## config.mk

```make
export PLATFORM = ihp-sg13g2
export DESIGN_NAME = stopwatch_timebase
export DESIGN_NICKNAME = d
export VERILOG_FILES = /design/src/rtl/stopwatch_pkg.sv /design/src/rtl/stopwatch_timebase_rise_detect.sv /design/src/rtl/stopwatch_timebase.sv
export SDC_FILE = /design/constraint.sdc
export NUM_CORES = 1
export LEC_CHECK = 0
export BUFFER_PORTS_ARGS = -buffer_cell sg13g2_buf_4
export CAP_MARGIN = 5
export CELL_PAD_IN_SITES_DETAIL_PLACEMENT = 1
export CELL_PAD_IN_SITES_GLOBAL_PLACEMENT = 2
export CORE_ASPECT_RATIO = 0.75
export CORE_MARGIN = 20
export CORE_UTILIZATION = 39
export DETAILED_ROUTE_END_ITERATION = 8
export GPL_TIMING_DRIVEN = 0
export HOLD_SLACK_MARGIN = 0.03
export PLACE_DENSITY_LB_ADDON = 0.1
export SLEW_MARGIN = 15
export SYNTH_ARGS = -nofsm -noshare
export SYNTH_HDL_FRONTEND = slang
export SYNTH_SLANG_ARGS = --single-unit
```

## constraint.sdc

```tcl
create_clock -name clk -period 1.8 [get_ports clk]
set_clock_uncertainty 0.05 [all_clocks]
set_input_delay 0.45 -clock clk [delete_from_list [all_inputs] [get_ports clk]]
set_output_delay 0.45 -clock clk [all_outputs]
set_load 0.03 [all_outputs]
```

## src/rtl/stopwatch_pkg.sv

```systemverilog
// Shared types and constants for the stopwatch time base: FSM state encoding,
// the mm:ss.cc time record and its carry-chain increment.
package stopwatch_pkg;

    localparam int TIME_W  = 7;
    localparam int SMS_MAX = 99;
    localparam int SEC_MAX = 59;

    typedef enum logic [1:0] {
        IDLE  = 2'd0,
        RUN   = 2'd1,
        PAUSE = 2'd2
    } sw_state_t;

    typedef struct packed {
        logic [TIME_W-1:0] m;
        logic [TIME_W-1:0] s;
        logic [TIME_W-1:0] sms;
    } sw_time_t;

    // One centisecond step with carries into seconds and minutes; the minute
    // limit is handled by the caller.
    function automatic sw_time_t time_inc(input sw_time_t t);
        sw_time_t r;
        r = t;
        if (t.sms == TIME_W'(SMS_MAX)) begin
            r.sms = '0;
            if (t.s == TIME_W'(SEC_MAX)) begin
                r.s = '0;
                r.m = t.m + 1'b1;
            end else begin
                r.s = t.s + 1'b1;
            end
        end else begin
            r.sms = t.sms + 1'b1;
        end
        return r;
    endfunction

endpackage

```

## src/rtl/stopwatch_timebase_rise_detect.sv

```systemverilog
// Single-bit rising-edge detector: registers the previous level and flags a
// 0->1 transition for exactly one cycle.
module rise_detect (
    input  logic clk,
    input  logic reset,
    input  logic level,
    output logic rise
);

    logic prev;

    // NOTE: sequential state uses non-blocking assignment so every reader sees
    // the value from the previous edge, independent of process ordering.
    always_ff @(posedge clk) begin
        if (reset) begin
            prev <= 1'b0;
        end else begin
            prev <= level;
        end
    end

    assign rise = level & ~prev;

endmodule

```

## src/rtl/stopwatch_timebase.sv

```systemverilog
// Stopwatch time base: button edges drive an IDLE/RUN/PAUSE FSM, a prescaler
// generates centisecond ticks and a mm:ss.cc counter feeds the lap store.
// Optional build macro STOPWATCH_WRAP_EN: wrap to 00:00.00 at the limit
// instead of saturating.
module stopwatch_timebase
    import stopwatch_pkg::*;
#(
    parameter int CLK_FREQ_HZ = 50_000_000,
    parameter int TICK_HZ     = 100,
    parameter int MAX_MIN     = 99
) (
    input  logic              clk,
    input  logic              reset,
    input  logic              btn_ss,
    input  logic              btn_lap,
    input  logic              btn_clr,
    output logic [TIME_W-1:0] m,
    output logic [TIME_W-1:0] s,
    output logic [TIME_W-1:0] sms,
    output logic              running,
    output logic              lap_stb,
    output logic              clr_stb,
    output logic              overflow
);

    localparam int TICK_DIV = CLK_FREQ_HZ / TICK_HZ;
    localparam int PRE_W    = (TICK_DIV > 2) ? $clog2(TICK_DIV) : 1;
    localparam logic [PRE_W-1:0] PRE_LAST = PRE_W'(TICK_DIV - 1);

    localparam sw_time_t LIMIT_TIME = '{
        m:   TIME_W'(MAX_MIN),
        s:   TIME_W'(SEC_MAX),
        sms: TIME_W'(SMS_MAX)
    };

    if (TICK_DIV < 2) begin : g_bad_tick_div
        $error("stopwatch_timebase: CLK_FREQ_HZ/TICK_HZ must be at least 2");
    end
    if (MAX_MIN < 0 || MAX_MIN > 127) begin : g_bad_max_min
        $error("stopwatch_timebase: MAX_MIN must be in 0..127");
    end

    sw_state_t        state;
    sw_state_t        state_nxt;
    logic [PRE_W-1:0] pre;
    sw_time_t         cnt;
    logic             pending;
    logic             ovf_q;
    logic             lap_q;
    logic             clr_q;

    logic ss_rise;
    logic lap_rise;
    logic clr_rise;
    logic lap_fire;
    logic clr_fire;
    logic tick;
    logic do_step;
    logic at_limit;

    rise_detect u_rise_ss (
        .clk   (clk),
        .reset (reset),
        .level (btn_ss),
        .rise  (ss_rise)
    );

    rise_detect u_rise_lap (
        .clk   (clk),
        .reset (reset),
        .level (btn_lap),
        .rise  (lap_rise)
    );

    rise_detect u_rise_clr (
        .clk   (clk),
        .reset (reset),
        .level (btn_clr),
        .rise  (clr_rise)
    );

    always_ff @(posedge clk) begin
        if (reset) begin
            state <= IDLE;
        end else begin
            state <= state_nxt;
        end
    end

    // NOTE: every combinational output gets a default before the case so no
    // path leaves it unassigned, which would otherwise infer a latch.
    always_comb begin
        state_nxt = state;
        lap_fire  = 1'b0;
        clr_fire  = 1'b0;
        case (state)
            IDLE: begin
                if (ss_rise) begin
                    state_nxt = RUN;
                end
            end
            RUN: begin
                lap_fire = lap_rise;
                if (ss_rise) begin
                    state_nxt = PAUSE;
                end
            end
            PAUSE: begin
                // Clear beats a simultaneous start so no run begins from PAUSE.
                if (clr_rise) begin
                    state_nxt = IDLE;
                    clr_fire  = 1'b1;
                end else if (ss_rise) begin
                    state_nxt = RUN;
                end
            end
            default: begin
                state_nxt = IDLE;
            end
        endcase
    end

    assign tick = (state == RUN) && (pre == PRE_LAST);

    // Prescaler phase survives PAUSE; a fresh run from IDLE starts at zero.
    always_ff @(posedge clk) begin
        if (reset || state == IDLE) begin
            pre <= '0;
        end else if (state == RUN) begin
            pre <= tick ? '0 : pre + 1'b1;
        end
    end

    // The counter is frozen on the edge that raises lap_stb, so the lap store
    // sees a stable time; a tick landing there is replayed on the next edge.
    assign do_step  = !lap_fire && (tick || pending);
    assign at_limit = (cnt == LIMIT_TIME);

    always_ff @(posedge clk) begin
        if (reset || clr_fire) begin
            pending <= 1'b0;
        end else if (lap_fire) begin
            pending <= pending | tick;
        end else begin
            pending <= 1'b0;
        end
    end

    always_ff @(posedge clk) begin
        if (reset || clr_fire) begin
            cnt   <= '0;
            ovf_q <= 1'b0;
        end else begin
`ifdef STOPWATCH_WRAP_EN
            ovf_q <= 1'b0;
            if (do_step) begin
                if (at_limit) begin
                    cnt   <= '0;
                    ovf_q <= 1'b1;
                end else begin
                    cnt <= time_inc(cnt);
                end
            end
`else
            if (do_step) begin
                if (at_limit) begin
                    ovf_q <= 1'b1;
                end else begin
                    cnt <= time_inc(cnt);
                end
            end
`endif
        end
    end

    always_ff @(posedge clk) begin
        if (reset) begin
            lap_q <= 1'b0;
            clr_q <= 1'b0;
        end else begin
            lap_q <= lap_fire;
            clr_q <= clr_fire;
        end
    end

    assign m        = cnt.m;
    assign s        = cnt.s;
    assign sms      = cnt.sms;
    assign running  = (state == RUN);
    assign lap_stb  = lap_q;
    assign clr_stb  = clr_q;
    assign overflow = ovf_q;

endmodule

```

## ihp-sg13g2_excerpts/config.mk

```make
# Some lines of ihp-sg13g2/config.mk
# A value set with ?= is a default, which the design's own settings replace.
export DONT_USE_CELLS += \
sg13g2_lgcp_1 \
sg13g2_sighold \
sg13g2_slgcp_1 \
sg13g2_dfrbp_2
export IO_PLACER_V ?= Metal2
export IO_PLACER_H ?= Metal3
export CORE_MARGIN ?= 17.5
export PLACE_DENSITY ?= 0.65
export MIN_ROUTING_LAYER    ?= Metal2
export MAX_ROUTING_LAYER    ?= Metal5
```

## ihp-sg13g2_excerpts/tech.lef

```lef
# Some lines of ihp-sg13g2/lef/sg13g2_tech.lef
LAYER Metal2
  TYPE ROUTING ;
  DIRECTION VERTICAL ;
  PITCH 0.48 ;
  WIDTH 0.20 ;
END Metal2
LAYER Metal3
  TYPE ROUTING ;
  DIRECTION HORIZONTAL ;
  PITCH 0.42 ;
  WIDTH 0.20 ;
END Metal3
LAYER Metal4
  TYPE ROUTING ;
  DIRECTION VERTICAL ;
  PITCH 0.48 ;
  WIDTH 0.20 ;
END Metal4
LAYER Metal5
  TYPE ROUTING ;
  DIRECTION HORIZONTAL ;
  PITCH 0.42 ;
  WIDTH 0.20 ;
END Metal5
# Some lines of ihp-sg13g2/lef/sg13g2_stdcell.lef
SITE CoreSite
  CLASS CORE ;
  SIZE 0.48 BY 3.78 ;
END CoreSite
```

## ihp-sg13g2_excerpts/setRC.tcl

```tcl
# Some lines of ihp-sg13g2/setRC.tcl
# kohm/um and pF/um, for estimates until the routed wires are extracted.
set_layer_rc -layer Metal2 -resistance 2.53519E-03 -capacitance 1.69121E-04
set_layer_rc -layer Metal3 -resistance 1.54329E-03 -capacitance 1.82832E-04
set_layer_rc -layer Metal4 -resistance 6.31424E-04 -capacitance 1.66454E-04
set_layer_rc -layer Metal5 -resistance 6.84051E-04 -capacitance 8.57431E-05
set_wire_rc -signal -resistance 2.07259E-03 -capacitance 1.73072E-04
set_wire_rc -clock -resistance 2.48603E-03 -capacitance 1.44812E-04
```

## ihp-sg13g2_excerpts/cells.lib

```liberty
/* Excerpt of the cell library that the flow read, with its values unchanged. Cells: for some kinds
   of gate, the type with the most total area after synthesis of run 1. Some cells of the worst
   setup path after synthesis of run 1 are included. Delay tables are given for some arcs of that
   path, cut to the rows and columns near its slews and loads. Of an arc's conditions, only those
   that set its delay on the path are kept. Everything else is left out. */
/* ihp-sg13g2/lib/sg13g2_stdcell_typ_1p20V_25C.lib */
library (sg13g2_stdcell_typ_1p20V_25C) {
  delay_model : table_lookup;
  capacitive_load_unit (1,pf);
  leakage_power_unit : "1pW";
  time_unit : "1ns";
  voltage_unit : "1V";
  nom_temperature : 25;
  nom_voltage : 1.2;
  operating_conditions (sg13g2_stdcell_typ_1p20V_25C) {
    process : 1;
    temperature : 25;
    voltage : 1.2;
  }
  lu_table_template (TIMING_DELAY_7x7ds1) {
    variable_1 : input_net_transition;
    variable_2 : total_output_net_capacitance;
  }
  cell (sg13g2_a21oi_1) {
    area : 9.072;
    cell_leakage_power : 114.477;
    pin (Y) {
      direction : "output";
      function : "!((A1*A2)+B1)";
      max_capacitance : 0.3;
    }
    pin (A1) {
      direction : "input";
      capacitance : 0.00301392;
      rise_capacitance : 0.00298592;
      fall_capacitance : 0.00304192;
    }
    pin (A2) {
      direction : "input";
      capacitance : 0.00304949;
      rise_capacitance : 0.00309582;
      fall_capacitance : 0.00300316;
    }
    pin (B1) {
      direction : "input";
      capacitance : 0.00287829;
      rise_capacitance : 0.0029488;
      fall_capacitance : 0.00280779;
    }
  }
  cell (sg13g2_a21oi_2) {
    area : 14.5152;
    pin (Y) {
      direction : "output";
      function : "!((A1*A2)+B1)";
      max_capacitance : 0.6;
      timing () {
        related_pin : "A2";
        timing_sense : negative_unate;
        timing_type : combinational;
        cell_rise (TIMING_DELAY_7x7ds1) {
          index_1 ("0.0186, 0.0966");
          index_2 ("0.001, 0.0468, 0.078");
          values ( \
            "0.0509954, 0.185723, 0.276053", \
            "0.0785486, 0.218856, 0.309313" \
          );
        }
      }
    }
    pin (A1) {
      direction : "input";
      capacitance : 0.00581304;
      rise_capacitance : 0.00575811;
      fall_capacitance : 0.00586796;
    }
    pin (A2) {
      direction : "input";
      capacitance : 0.00608028;
      rise_capacitance : 0.00617136;
      fall_capacitance : 0.0059892;
    }
    pin (B1) {
      direction : "input";
      capacitance : 0.00564011;
      rise_capacitance : 0.00578165;
      fall_capacitance : 0.00549856;
    }
  }
  cell (sg13g2_buf_4) {
    area : 14.5152;
    pin (X) {
      direction : "output";
      function : "A";
      max_capacitance : 1.2;
      timing () {
        related_pin : "A";
        timing_sense : positive_unate;
        timing_type : combinational;
        cell_fall (TIMING_DELAY_7x7ds1) {
          index_1 ("0.0186, 0.0966");
          index_2 ("0.001, 0.0936");
          values ( \
            "0.0624446, 0.126646", \
            "0.0998451, 0.165055" \
          );
        }
      }
    }
    pin (A) {
      direction : "input";
      capacitance : 0.00370215;
      rise_capacitance : 0.0038592;
      fall_capacitance : 0.00354511;
    }
  }
  cell (sg13g2_dfrbpq_1) {
    area : 48.9888;
    cell_leakage_power : 510.516;
    pin (Q) {
      direction : "output";
      function : "IQ";
      max_capacitance : 0.3;
      timing () {
        related_pin : "CLK";
        timing_sense : non_unate;
        timing_type : rising_edge;
        cell_fall (TIMING_DELAY_7x7ds1) {
          index_1 ("0.0186, 0.0966, 0.174");
          index_2 ("0.001, 0.0234");
          values ( \
            "0.154285, 0.209118", \
            "0.191894, 0.246853", \
            "0.217177, 0.272107" \
          );
        }
      }
    }
    pin (CLK) {
      direction : "input";
      capacitance : 0.00276968;
      rise_capacitance : 0.00296935;
      fall_capacitance : 0.00253673;
    }
    pin (D) {
      direction : "input";
      capacitance : 0.00141962;
      rise_capacitance : 0.00140953;
      fall_capacitance : 0.00142972;
    }
    pin (RESET_B) {
      direction : "input";
      capacitance : 0.00508666;
      rise_capacitance : 0.00509659;
      fall_capacitance : 0.00507838;
    }
    ff (IQ,IQN) {
      clear : "RESET_B'";
      clocked_on : "CLK";
      next_state : "D";
    }
  }
  cell (sg13g2_inv_4) {
    area : 10.8864;
    pin (Y) {
      direction : "output";
      function : "!(A)";
      max_capacitance : 1.2;
      timing () {
        related_pin : "A";
        timing_sense : negative_unate;
        timing_type : combinational;
        cell_rise (TIMING_DELAY_7x7ds1) {
          index_1 ("0.0186, 0.0966");
          index_2 ("0.001, 0.0936");
          values ( \
            "0.01671, 0.0844096", \
            "0.031066, 0.126824" \
          );
        }
      }
    }
    pin (A) {
      direction : "input";
      capacitance : 0.0112211;
      rise_capacitance : 0.0114223;
      fall_capacitance : 0.0110198;
    }
  }
  cell (sg13g2_mux2_1) {
    area : 18.144;
    pin (X) {
      direction : "output";
      function : "(!S*A0)+(S*A1)";
      max_capacitance : 0.3;
      timing () {
        related_pin : "S";
        timing_sense : negative_unate;
        timing_type : combinational;
        when : "(A0 * !A1)";
        cell_rise (TIMING_DELAY_7x7ds1) {
          index_1 ("0.0186, 0.0966");
          index_2 ("0.001, 0.0234");
          values ( \
            "0.115562, 0.184804", \
            "0.148863, 0.218209" \
          );
        }
      }
    }
    pin (A0) {
      direction : "input";
      capacitance : 0.00278055;
      rise_capacitance : 0.00282301;
      fall_capacitance : 0.00273808;
    }
    pin (A1) {
      direction : "input";
      capacitance : 0.00288461;
      rise_capacitance : 0.0029269;
      fall_capacitance : 0.00284232;
    }
    pin (S) {
      direction : "input";
      capacitance : 0.00505031;
      rise_capacitance : 0.00509659;
      fall_capacitance : 0.00500403;
    }
  }
  cell (sg13g2_nand3_1) {
    area : 9.072;
    pin (Y) {
      direction : "output";
      function : "!(A*B*C)";
      max_capacitance : 0.3;
      timing () {
        related_pin : "C";
        timing_sense : negative_unate;
        timing_type : combinational;
        cell_fall (TIMING_DELAY_7x7ds1) {
          index_1 ("0.0966, 0.174");
          index_2 ("0.001, 0.0234");
          values ( \
            "0.0828929, 0.223763", \
            "0.099889, 0.250183" \
          );
        }
      }
    }
    pin (A) {
      direction : "input";
      capacitance : 0.00287977;
      rise_capacitance : 0.00291574;
      fall_capacitance : 0.0028438;
    }
    pin (B) {
      direction : "input";
      capacitance : 0.00300949;
      rise_capacitance : 0.00311491;
      fall_capacitance : 0.00290407;
    }
    pin (C) {
      direction : "input";
      capacitance : 0.00297917;
      rise_capacitance : 0.00310025;
      fall_capacitance : 0.00285809;
    }
  }
  cell (sg13g2_nor2_1) {
    area : 7.2576;
    cell_leakage_power : 82.9235;
    pin (Y) {
      direction : "output";
      function : "!(A+B)";
      max_capacitance : 0.3;
    }
    pin (A) {
      direction : "input";
      capacitance : 0.00304068;
      rise_capacitance : 0.00301218;
      fall_capacitance : 0.00306918;
    }
    pin (B) {
      direction : "input";
      capacitance : 0.00291906;
      rise_capacitance : 0.00299277;
      fall_capacitance : 0.00284534;
    }
  }
  cell (sg13g2_or4_1) {
    area : 14.5152;
    pin (X) {
      direction : "output";
      function : "(A+B+C+D)";
      max_capacitance : 0.3;
      timing () {
        related_pin : "B";
        timing_sense : positive_unate;
        timing_type : combinational;
        cell_fall (TIMING_DELAY_7x7ds1) {
          index_1 ("0.0966, 0.174");
          index_2 ("0.001, 0.0234");
          values ( \
            "0.207851, 0.294941", \
            "0.227657, 0.315357" \
          );
        }
      }
    }
    pin (A) {
      direction : "input";
      capacitance : 0.00258785;
      rise_capacitance : 0.00260102;
      fall_capacitance : 0.00257468;
    }
    pin (B) {
      direction : "input";
      capacitance : 0.00249715;
      rise_capacitance : 0.00253225;
      fall_capacitance : 0.00246206;
    }
    pin (C) {
      direction : "input";
      capacitance : 0.00246439;
      rise_capacitance : 0.00251537;
      fall_capacitance : 0.00241342;
    }
    pin (D) {
      direction : "input";
      capacitance : 0.00238229;
      rise_capacitance : 0.00248657;
      fall_capacitance : 0.00227801;
    }
  }
  cell (sg13g2_xnor2_1) {
    area : 14.5152;
    cell_leakage_power : 194.767;
    pin (Y) {
      direction : "output";
      function : "!(A^B)";
      max_capacitance : 0.3;
    }
    pin (A) {
      direction : "input";
      capacitance : 0.00562179;
      rise_capacitance : 0.00565498;
      fall_capacitance : 0.0055886;
    }
    pin (B) {
      direction : "input";
      capacitance : 0.00508831;
      rise_capacitance : 0.00510961;
      fall_capacitance : 0.00506701;
    }
  }
}
```

[After elaboration in Yosys (flattened, before gate mapping)]
Index checks and enable logic that the tools add are counted.
Storage, ports and cells
  flip-flop bits (word level): 49
  input bits: 5
  output and inout bits: 25
  logic and storage cells: 54
Cells by class
  add/subtract/negate cells: 4
  equal/unequal tests: 7
  multiplexer cells: 10
  bitwise operators: 9
  reductions and logical operators: 12
Operators with widths (number)
  7-bit by 1-bit adder with 7-bit output, second input constant: 3
  21-bit equality test, second input constant: 1
  19-bit by 1-bit adder with 19-bit output, second input constant: 1
  19-bit equality test, second input constant: 1
  19-bit 2-to-1 mux: 1
  7-bit 2-to-1 mux: 2
  7-bit by 6-bit equality test with 1-bit output, second input constant: 1
  7-bit equality test, second input constant: 1
  2-bit 2-to-1 mux: 3
  2-bit one-hot mux with 3 select lines: 1
  1-bit NOT: 5
  2-bit AND reduction: 2
  4-bit AND reduction: 1
  1-bit AND: 3
  1-bit logical OR: 3
  1-bit 2-to-1 mux: 3
  3-bit AND reduction: 1
  2-bit by 1-bit equality test with 1-bit output, second input constant: 1
  2-bit equality test, second input constant: 1
  1-bit logical AND: 2
  2-bit zero test: 1
  2-bit by 1-bit != test with 1-bit output, second input constant: 1
  2-bit OR reduction: 1
  1-bit zero test: 1
  1-bit OR: 1

[Depth between registers and ports, before layout]
Gate-level depths: netlist of run 1.
  depth after elaboration: 6
  depth in mapped cells: 9
  gate-level depth less buffers: 7

[By module]
From an unflattened synthesis of run 1, not the netlist that was laid out.
Unflattened totals
  cells, all modules: 270
  area total of the unflattened synthesis: 4641.2 µm²
Modules (own cells, without submodules)
  stopwatch_timebase: times used 1, cells each 258, area an instance 4396.2 µm², sequential area each 2253.5 µm²
  rise_detect: times used 3, cells each 4, area an instance 81.6 µm², sequential area each 49.0 µm²

[Least setup slack after synthesis of run 1]
OpenSTA, ideal clock, no wires.
  kind: reg-to-reg
  start point: register state[1]
  end point: register cnt (netlist bit s[1])
  library setup time: 0.118 ns
  arrival time: 1.262 ns
  data required time: 1.632 ns
  slack: 0.370 ns
  cell stages (with the launch flop): 9
  buffers on the path: 1
  period minus slack after synthesis: 1.430 ns
  cell sequence: dfrbpq_1 > nand2b_2 > inv_4 > nand4_1 > or4_1 > buf_4 > a21oi_2 > nand3_1 > mux2_1
On the way
  longest elaborated chain between the ends: 5
  elaborated cells between the ends (all ways): 10
  classes of those cells: eq/ne: 2; mux: 2; reduce/logical: 6
Ends and longest elaborated chain
  start, declared: RTL line stopwatch_timebase.sv:43  | sw_state_t state;
  start signal, assigned: RTL line stopwatch_timebase.sv:86  | state <= state_nxt;
  2-bit by 1-bit equality test with 1-bit output *
  named net running: RTL line stopwatch_timebase.sv:20  | output logic running,
  1-bit 2-to-1 mux / 1-bit logical AND (equally long branches): RTL line stopwatch_timebase.sv:96, stopwatch_timebase.sv:123
  1-bit zero test / 1-bit logical OR (equally long branches): RTL line stopwatch_timebase.sv:136  | assign do_step = !lap_fire && (tick || pending);
  1-bit logical AND *: RTL line stopwatch_timebase.sv:136
  3-bit AND reduction (no line) *
  end signal, assigned: RTL line stopwatch_timebase.sv:169  | cnt <= time_inc(cnt);
  end, declared: RTL line stopwatch_timebase.sv:46  | sw_time_t cnt;
Mark *: on every way through the listed nets, which the timed path passes. The rest lies on a longest branch.
A chain may end at the register's enable or synchronous reset.

[Final worst setup path of run 1]
  start point: register state[1]
  end point: register cnt (netlist bit s[2])
On the way
  longest elaborated chain between the ends: 5
  elaborated cells between the ends (all ways): 10
  classes of those cells: eq/ne: 2; mux: 2; reduce/logical: 6
Ends and longest elaborated chain (RTL line)
  2-bit by 1-bit equality test with 1-bit output: stopwatch_timebase.sv:96, stopwatch_timebase.sv:123
  1-bit 2-to-1 mux / 1-bit logical AND (equally long branches): stopwatch_timebase.sv:96, stopwatch_timebase.sv:123
  1-bit zero test / 1-bit logical OR (equally long branches): stopwatch_timebase.sv:136
  1-bit logical AND: stopwatch_timebase.sv:136
  3-bit AND reduction (no line)
Parallel ways exist; a longest one is shown, timed or not.

[The excerpt's cells in the synthesized netlist of run 1]
Cells by type
  dfrbpq_1: number 49, area 2400.5 µm²
  nor2_1: number 40, area 290.3 µm²
  xnor2_1: number 16, area 232.2 µm²
  a21oi_1: number 25, area 226.8 µm²
  nand3_1: number 14, area 127.0 µm²
  mux2_1: number 3, area 54.4 µm²
  buf_4: number 3, area 43.5 µm²
  or4_1: number 3, area 43.5 µm²
  a21oi_2: number 1, area 14.5 µm²
  inv_4: number 1, area 10.9 µm²
  types not in the excerpt (22): number 123, area 1188.4 µm²
  all cells: number 278, area 4632.1 µm²

[Worst setup path after synthesis of run 1, arc by arc]
OpenSTA, ideal clock, no wires.
Start of the path
  kind: reg-to-reg
  clock arrival at the launching flip-flop: 0.0000 ns
Arc by arc
  dfrbpq_1: pins CLK -> Q, transitions rise -> fall, input transition 0.0000 ns, load capacitance 0.0128 pF, arc delay 0.1742 ns
  nand2b_2: pins A_N -> Y, transitions fall -> fall, input transition 0.0483 ns, load capacitance 0.0229 pF, arc delay 0.1485 ns
  inv_4: pins A -> Y, transitions fall -> rise, input transition 0.0878 ns, load capacitance 0.0444 pF, arc delay 0.0729 ns
  nand4_1: pins C -> Y, transitions rise -> fall, input transition 0.0625 ns, load capacitance 0.0055 pF, arc delay 0.1298 ns
  or4_1: pins B -> X, transitions fall -> fall, input transition 0.1036 ns, load capacitance 0.0036 pF, arc delay 0.2196 ns
  buf_4: pins A -> X, transitions fall -> fall, input transition 0.0440 ns, load capacitance 0.0319 pF, arc delay 0.0962 ns
  a21oi_2: pins A2 -> Y, transitions fall -> rise, input transition 0.0395 ns, load capacitance 0.0318 pF, arc delay 0.1501 ns
  nand3_1: pins C -> Y, transitions rise -> fall, input transition 0.1582 ns, load capacitance 0.0050 pF, arc delay 0.1230 ns
  mux2_1: pins S -> X, transitions fall -> rise, input transition 0.0913 ns, load capacitance 0.0014 pF, arc delay 0.1479 ns
At the end point
  arrival time: 1.2619 ns
  data required time: 1.6322 ns
  slack: 0.3703 ns

==> results.cfg, run 1 <==
[clock_network]
clk_latency_ps = 240
cts.path.max_buffers = 2
cts.clk_slew.worst_paths_ps = 50
cts_tree = done
cts_sinks = 49
cts_max_level = 3
cts_inserted_buffers = 9
root_buffer = buf_4

[worst_setup_path]
cp_max_fo = 8
cpMostUsedCell = buf_2
cp.required_ps = 1860
critical_path_class = reg -> reg
cp-end-kind = flop
cp_slowest_cell = or4_1
cp_cell_sequence = nand2b_2, inv_4, nand4_1, or4_1, buf_4, buf_2, a21o_1, buf_2, buf_2, or3_1, a21oi_1
ff2ff_setup_slack_ps = 120
critPathLaunchType = flop
arrival_ps = 1740
cpPeakStageDelay_ps = 230

[synthesis]
ys_seq_area_share_pct = 51.8
yosys_warnings = 1
netlist_instances = 278
ys_ff_latch = 49
synthFlopType = dfrbpq_1
synth.avg_cell_area_um2 = 16.7
synth_top_area_cell = dfrbpq_1
netlist_area_um2 = 4630
synth_top_area_share_pct = 51.8
synth_cell_type_count = 32
synthTopCellsByArea = dfrbpq_1, nor2_1, xnor2_1

[worst_hold_path]
hold_class = reg -> reg

[layout]
final_cells = 381
nNetsFinal = 381
final_common_cell = tiehi
drive_gt1_share_pct = 13.6
mostFrequentLayoutCells = tiehi, dfrbpq_1, buf_4, nor2_1, a21oi_1
diodes = 0
syn2layout_area_growth_pct = 22.0

[power]
p_leak_nw = 346
power_density_nw_per_um2 = 353
ir_worst_vdd_mv = 3.22

[route]
wl_um = 8510
metal2_length_um = 4270
wire_per_inst_um = 22.3
drcViolationCount = 0
vias = 2046
antenna_left = 0
drt_iter0_drc = 83
vias_per_cell = 5.37
dr.pass1.iters = 4
metal4_length_um = 46
dr_wl_metal3_um = 4190

[placement]
place_hpwl_um = 6660
portBuffers = 29
gp_congestion = 0.508
dp_cells = 363

[timing]
maxSlewViolCount = 0
hold_viol_final = 0
min_period_ps = 1680
min_period_over_period_pct = 93.1
maxSlewHeadroom_pct = 86.2
drv_fanout = 0
setup_violations = 0
fmax_mhz = 597
worst_pin_slew_ps = 346
hold_ws_ps = 244

[grt]
grt_max_degree = 9
grt_pass1_wl_um = 13800
grt_overflow = 0
antenna_found_initial = 0
grt_pass1_vias = 2275
grtUsageTotal_pct = 5.43

[outcome]
outcome = finished clean

[floorplan]
nWellTaps = 0
num_io_pins = 30
die-width_um = 166
die_y_um = 134
coreArea_um2 = 11400
rows = 24
start_util_pct = 40.8
die_area_um2 = 22300

[flow_run]
maxCapViolations = 0
per-layer routing:
layer | share of wire (%) | track usage, %
Metal5 | 0 | 0
Metal4 | 0.54 | 0
Metal3 | 49 | 10.0
Metal2 | 50 | 11.9
synth_stat cells, types with 2 or more instances:
library cell  number
a21o_1             4
a21oi_1           25
a22oi_1            2
and2_1             8
buf_1              3
buf_4              3
dfrbpq_1          49
inv_1             10
mux2_1             3
nand2_1           19
nand2b_1           7
nand3_1           14
nand3b_1           7
nand4_1            9
nor2_1            40
nor2b_1           10
nor3_1             9
nor4_1             3
o21ai_1           13
or3_1              6
or4_1              3
xnor2_1           16
xor2_1             6
cell families (layout without fill, tap and decap cells):
logic type      after synthesis  count (layout)  share of synthesized area, %
simple gates                140             140                          27.6
flops                        49              49                          51.8
compound gates               45              45                          9.32
xor+xnor                     22              22                          6.89
buf+inv                      18              73                          3.02
mux                           3               3                          1.18
other cells                   1              49                         0.157
power by group:
group	internal [mW]	switching [mW]
sequential	1.47	0.00283
combinational	0.0192	0.0402
clock	0.196	0.264
total	1.69	0.307
state kept, by name (all words and copies together), names as in the netlist:
| name | count |
|---|---|
| state | 2 |
| clr_stb | 1 |
| overflow | 1 |
| u_rise_lap.prev | 1 |
| s | 7 |
| pre | 19 |
| u_rise_ss.prev | 1 |
| sms | 7 |
| u_rise_clr.prev | 1 |
| pending | 1 |
| lap_stb | 1 |
| m | 7 |
final timing paths:
check | start | end | cells after the start
max | state[1] | s[2] | 11
min | pending | pending | 2
max reg2reg | state[1] | s[2] | 11
min reg2reg | pending | pending | 2
worst max-delay path: cells and delay by family (launching register included):
| family | cells | cell delay, ps |
|---|---|---|
| DFF | 1 | 220 |
| and+or+nand+nor | 4 | 630 |
| buffers and inverters | 5 | 450 |
| AOI/OAI and AO/OA | 2 | 200 |
per-stage QoR:
stage | utilization [%] | power, mW | instance area, µm² | worst slack, ps | TNS (ps)
after floorplan | - | 1.53 | 4980 | 370 | 0
after global placement | 47.5 | 1.55 | 5400 | 158 | 0
after detailed placement | 48.0 | 1.56 | 5460 | -88.5 | -863
after CTS | 49.6 | 2.01 | 5630 | 5.16 | 0
after global routing | 49.7 | 2.06 | 5650 | -6.22 | -9.09
final | 49.7 | 2.00 | 5650 | 125 | 0
what timing repair did:
item,CTS,global route
endpoints found under the setup margin,5,7
hold buffers,0,0
pin swaps,0,1
resized for setup,2,2
setup buffers,0,2
cloned,0,0
cell type report:
cell class / instances / area (µm²)
multi-input cells: 210 / 2080
plain buffers: 7 / 74.4
clock buffers: 9 / 131
tie cells: 49 / 356
fillers: 800 / 5720
flip-flops and latches: 49 / 2400
inverters: 11 / 65.3
repair buffers: 39 / 499
clock inverters: 7 / 38.1
Power figures use the tool's default switching activity.
==> run 2: changes to the inputs <==
CORE_MARGIN = default   (was 20)
CTS_CLUSTER_SIZE = 6   (was default)
==> results.cfg, run 2 (synthesis results as in run 1) <==
[timing]
grt_setup_unrepaired = false
fmax_mhz = 609
maxSlewHeadroom_pct = 86.7
drv_fanout = 0
setup_violations = 0
min_period_over_period_pct = 91.2
maxSlewViolCount = 0
hold_viol_final = 0
finalWorstSetupSlack_ps = 159
worst_pin_slew_ps = 333
min_period_ps = 1640

[clock_network]
clk_latency_ps = 240
cts.path.max_buffers = 2
ctsHoldBuffers = 0
cts_sinks = 49
cts_max_level = 3
root_buffer = buf_4
cts.clk_slew.worst_paths_ps = 50
cts_tree = done
cts_inserted_buffers = 9

[worst_setup_path]
r2r_cells = 10
cp.required_ps = 1870
r2r_end = s[1]
cp_max_fo = 8
endpoint = s[1]
arrival_ps = 1720
critical_path_class = reg -> reg
worstSetupStartpoint = state[1]
critPathLaunchType = flop
cp-end-kind = flop
crit-reg2reg-launch = state[1]
ff2ff_setup_slack_ps = 160

[floorplan]
die_area_um2 = 20800
coreArea_um2 = 11400
nWellTaps = 0
rows = 24
die-width_um = 161
num_io_pins = 30
start_util_pct = 40.8
die_y_um = 129

[worst_hold_path]
hold_class = reg -> reg

[route]
drt_iter0_drc = 92
drcViolationCount = 0
vias_per_cell = 5.40
wire_per_inst_um = 22.3
dr.pass1.iters = 4
wl_um = 8480
vias = 2057
antenna_left = 0

[layout]
stdcell_area_um2 = 5670
post-route-util_pct = 49.9
regMostFlops = pre
largest_reg_flops = 19
syn2layout_area_growth_pct = 22.3
diodes = 0
drive_gt1_share_pct = 14.4
nNetsFinal = 381
mostFrequentLayoutCells = tiehi, dfrbpq_1, buf_4, nor2_1, a21oi_1
final_common_cell = tiehi
final_cells = 381

[placement]
place_hpwl_um = 6610
gp_congestion = 0.489
portBuffers = 29
place_ws_ps = -97.3
post_dp_cell_area_um2 = 5460
dp_cells = 363

[power]
p_seq_share_pct = 74.3
p_int_mw = 1.69
netSwitchingFraction_pct = 15.0
p_leak_nw = 346
ir_worst_vdd_mv = 2.80
power.switching_mw = 0.298
power.share.clock_pct = 22.7
power_density_nw_per_um2 = 351
combPwrFrac_pct = 3.0

[grt]
grt_pass1_vias = 2318
grt_overflow = 0
grt_max_degree = 9
grt_pass1_wl_um = 14000
grtUsageTotal_pct = 5.97
antenna_found_initial = 0

[outcome]
outcome = finished clean

[flow_run]
maxCapViolations = 0
## run 2: changes by cell type in the layout (fill, tap and decap cells not counted)
| cell | delta |
|---|---|
| buf_1 | +1 |
| buf_2 | -2 |
| buf_4 | +1 |
| dfrbpq_1 | -3 |
| dfrbpq_2 | +3 |
| nor3_1 | -1 |
| nor3_2 | +1 |
## run 2: critical path, cell delays in order, from the launching register on
cell and delay (ps):
dfrbpq_2 210, nand2b_2 130, inv_4 50, nand4_1 140, or4_1 200, buf_4 90
buf_4 100, a21oi_2 100, buf_1 180, nand3_1 130, mux2_1 150
## run 2: how the worst min path moves through the flow
stage                     startpoint       end  cells after the start
after global routing        overflow  overflow                      2
after global placement      overflow  overflow                      2
after floorplan              pending   pending                      2
after detailed placement    overflow  overflow                      2
final                       overflow  overflow                      2
after CTS                    pending   pending                      2
## run 2: power by group through the flow
stage	clock network, mW	logic (mW)	registers [mW]
CTS	0.478	0.0593	1.47
global placement	0	0.0556	1.50
floorplan	0	0.0367	1.50
global route	0.516	0.0679	1.47
finish	0.451	0.0594	1.48
detailed placement	0	0.0583	1.50
## run 2: area by class of cell
cell class | count | area, µm²
Multi-Input combinational cell | 210 | 2090
Clock buffer | 9 | 131
Fill cell | 794 | 5700
Sequential cell | 49 | 2410
Tie cell | 49 | 356
Clock inverter | 7 | 38.1
Inverter | 11 | 65.3
Timing Repair Buffer | 39 | 503
Buffer | 7 | 74.4
## run 2: repair_timing
action	4_1_cts	5_1_grt
pin swaps	0	3
setup buffers	1	1
endpoints found under the setup margin	7	9
gates resized for setup	2	6
## run 2: per-stage QoR
step	setup TNS (ps)	total power [mW]	hold WS, ps
floorplan	0	1.53	213
global placement	0	1.55	230
detailed placement	-1070	1.56	232
CTS	0	2.01	247
global route	0	2.06	266
finish	0	1.99	242
## run 2: per-layer routing
| layer | up-vias | share of wire (%) | wire, µm | GRT usage, % |
|---|---|---|---|---|
| Metal1 | 1143 | - | - | - |
| Metal3 | 18 | 49 | 4180 | 10.7 |
| Metal5 | - | 0 | 0 | 0 |
| Metal2 | 896 | 50 | 4200 | 13.6 |
| Metal4 | 0 | 1.1 | 93 | 0 |
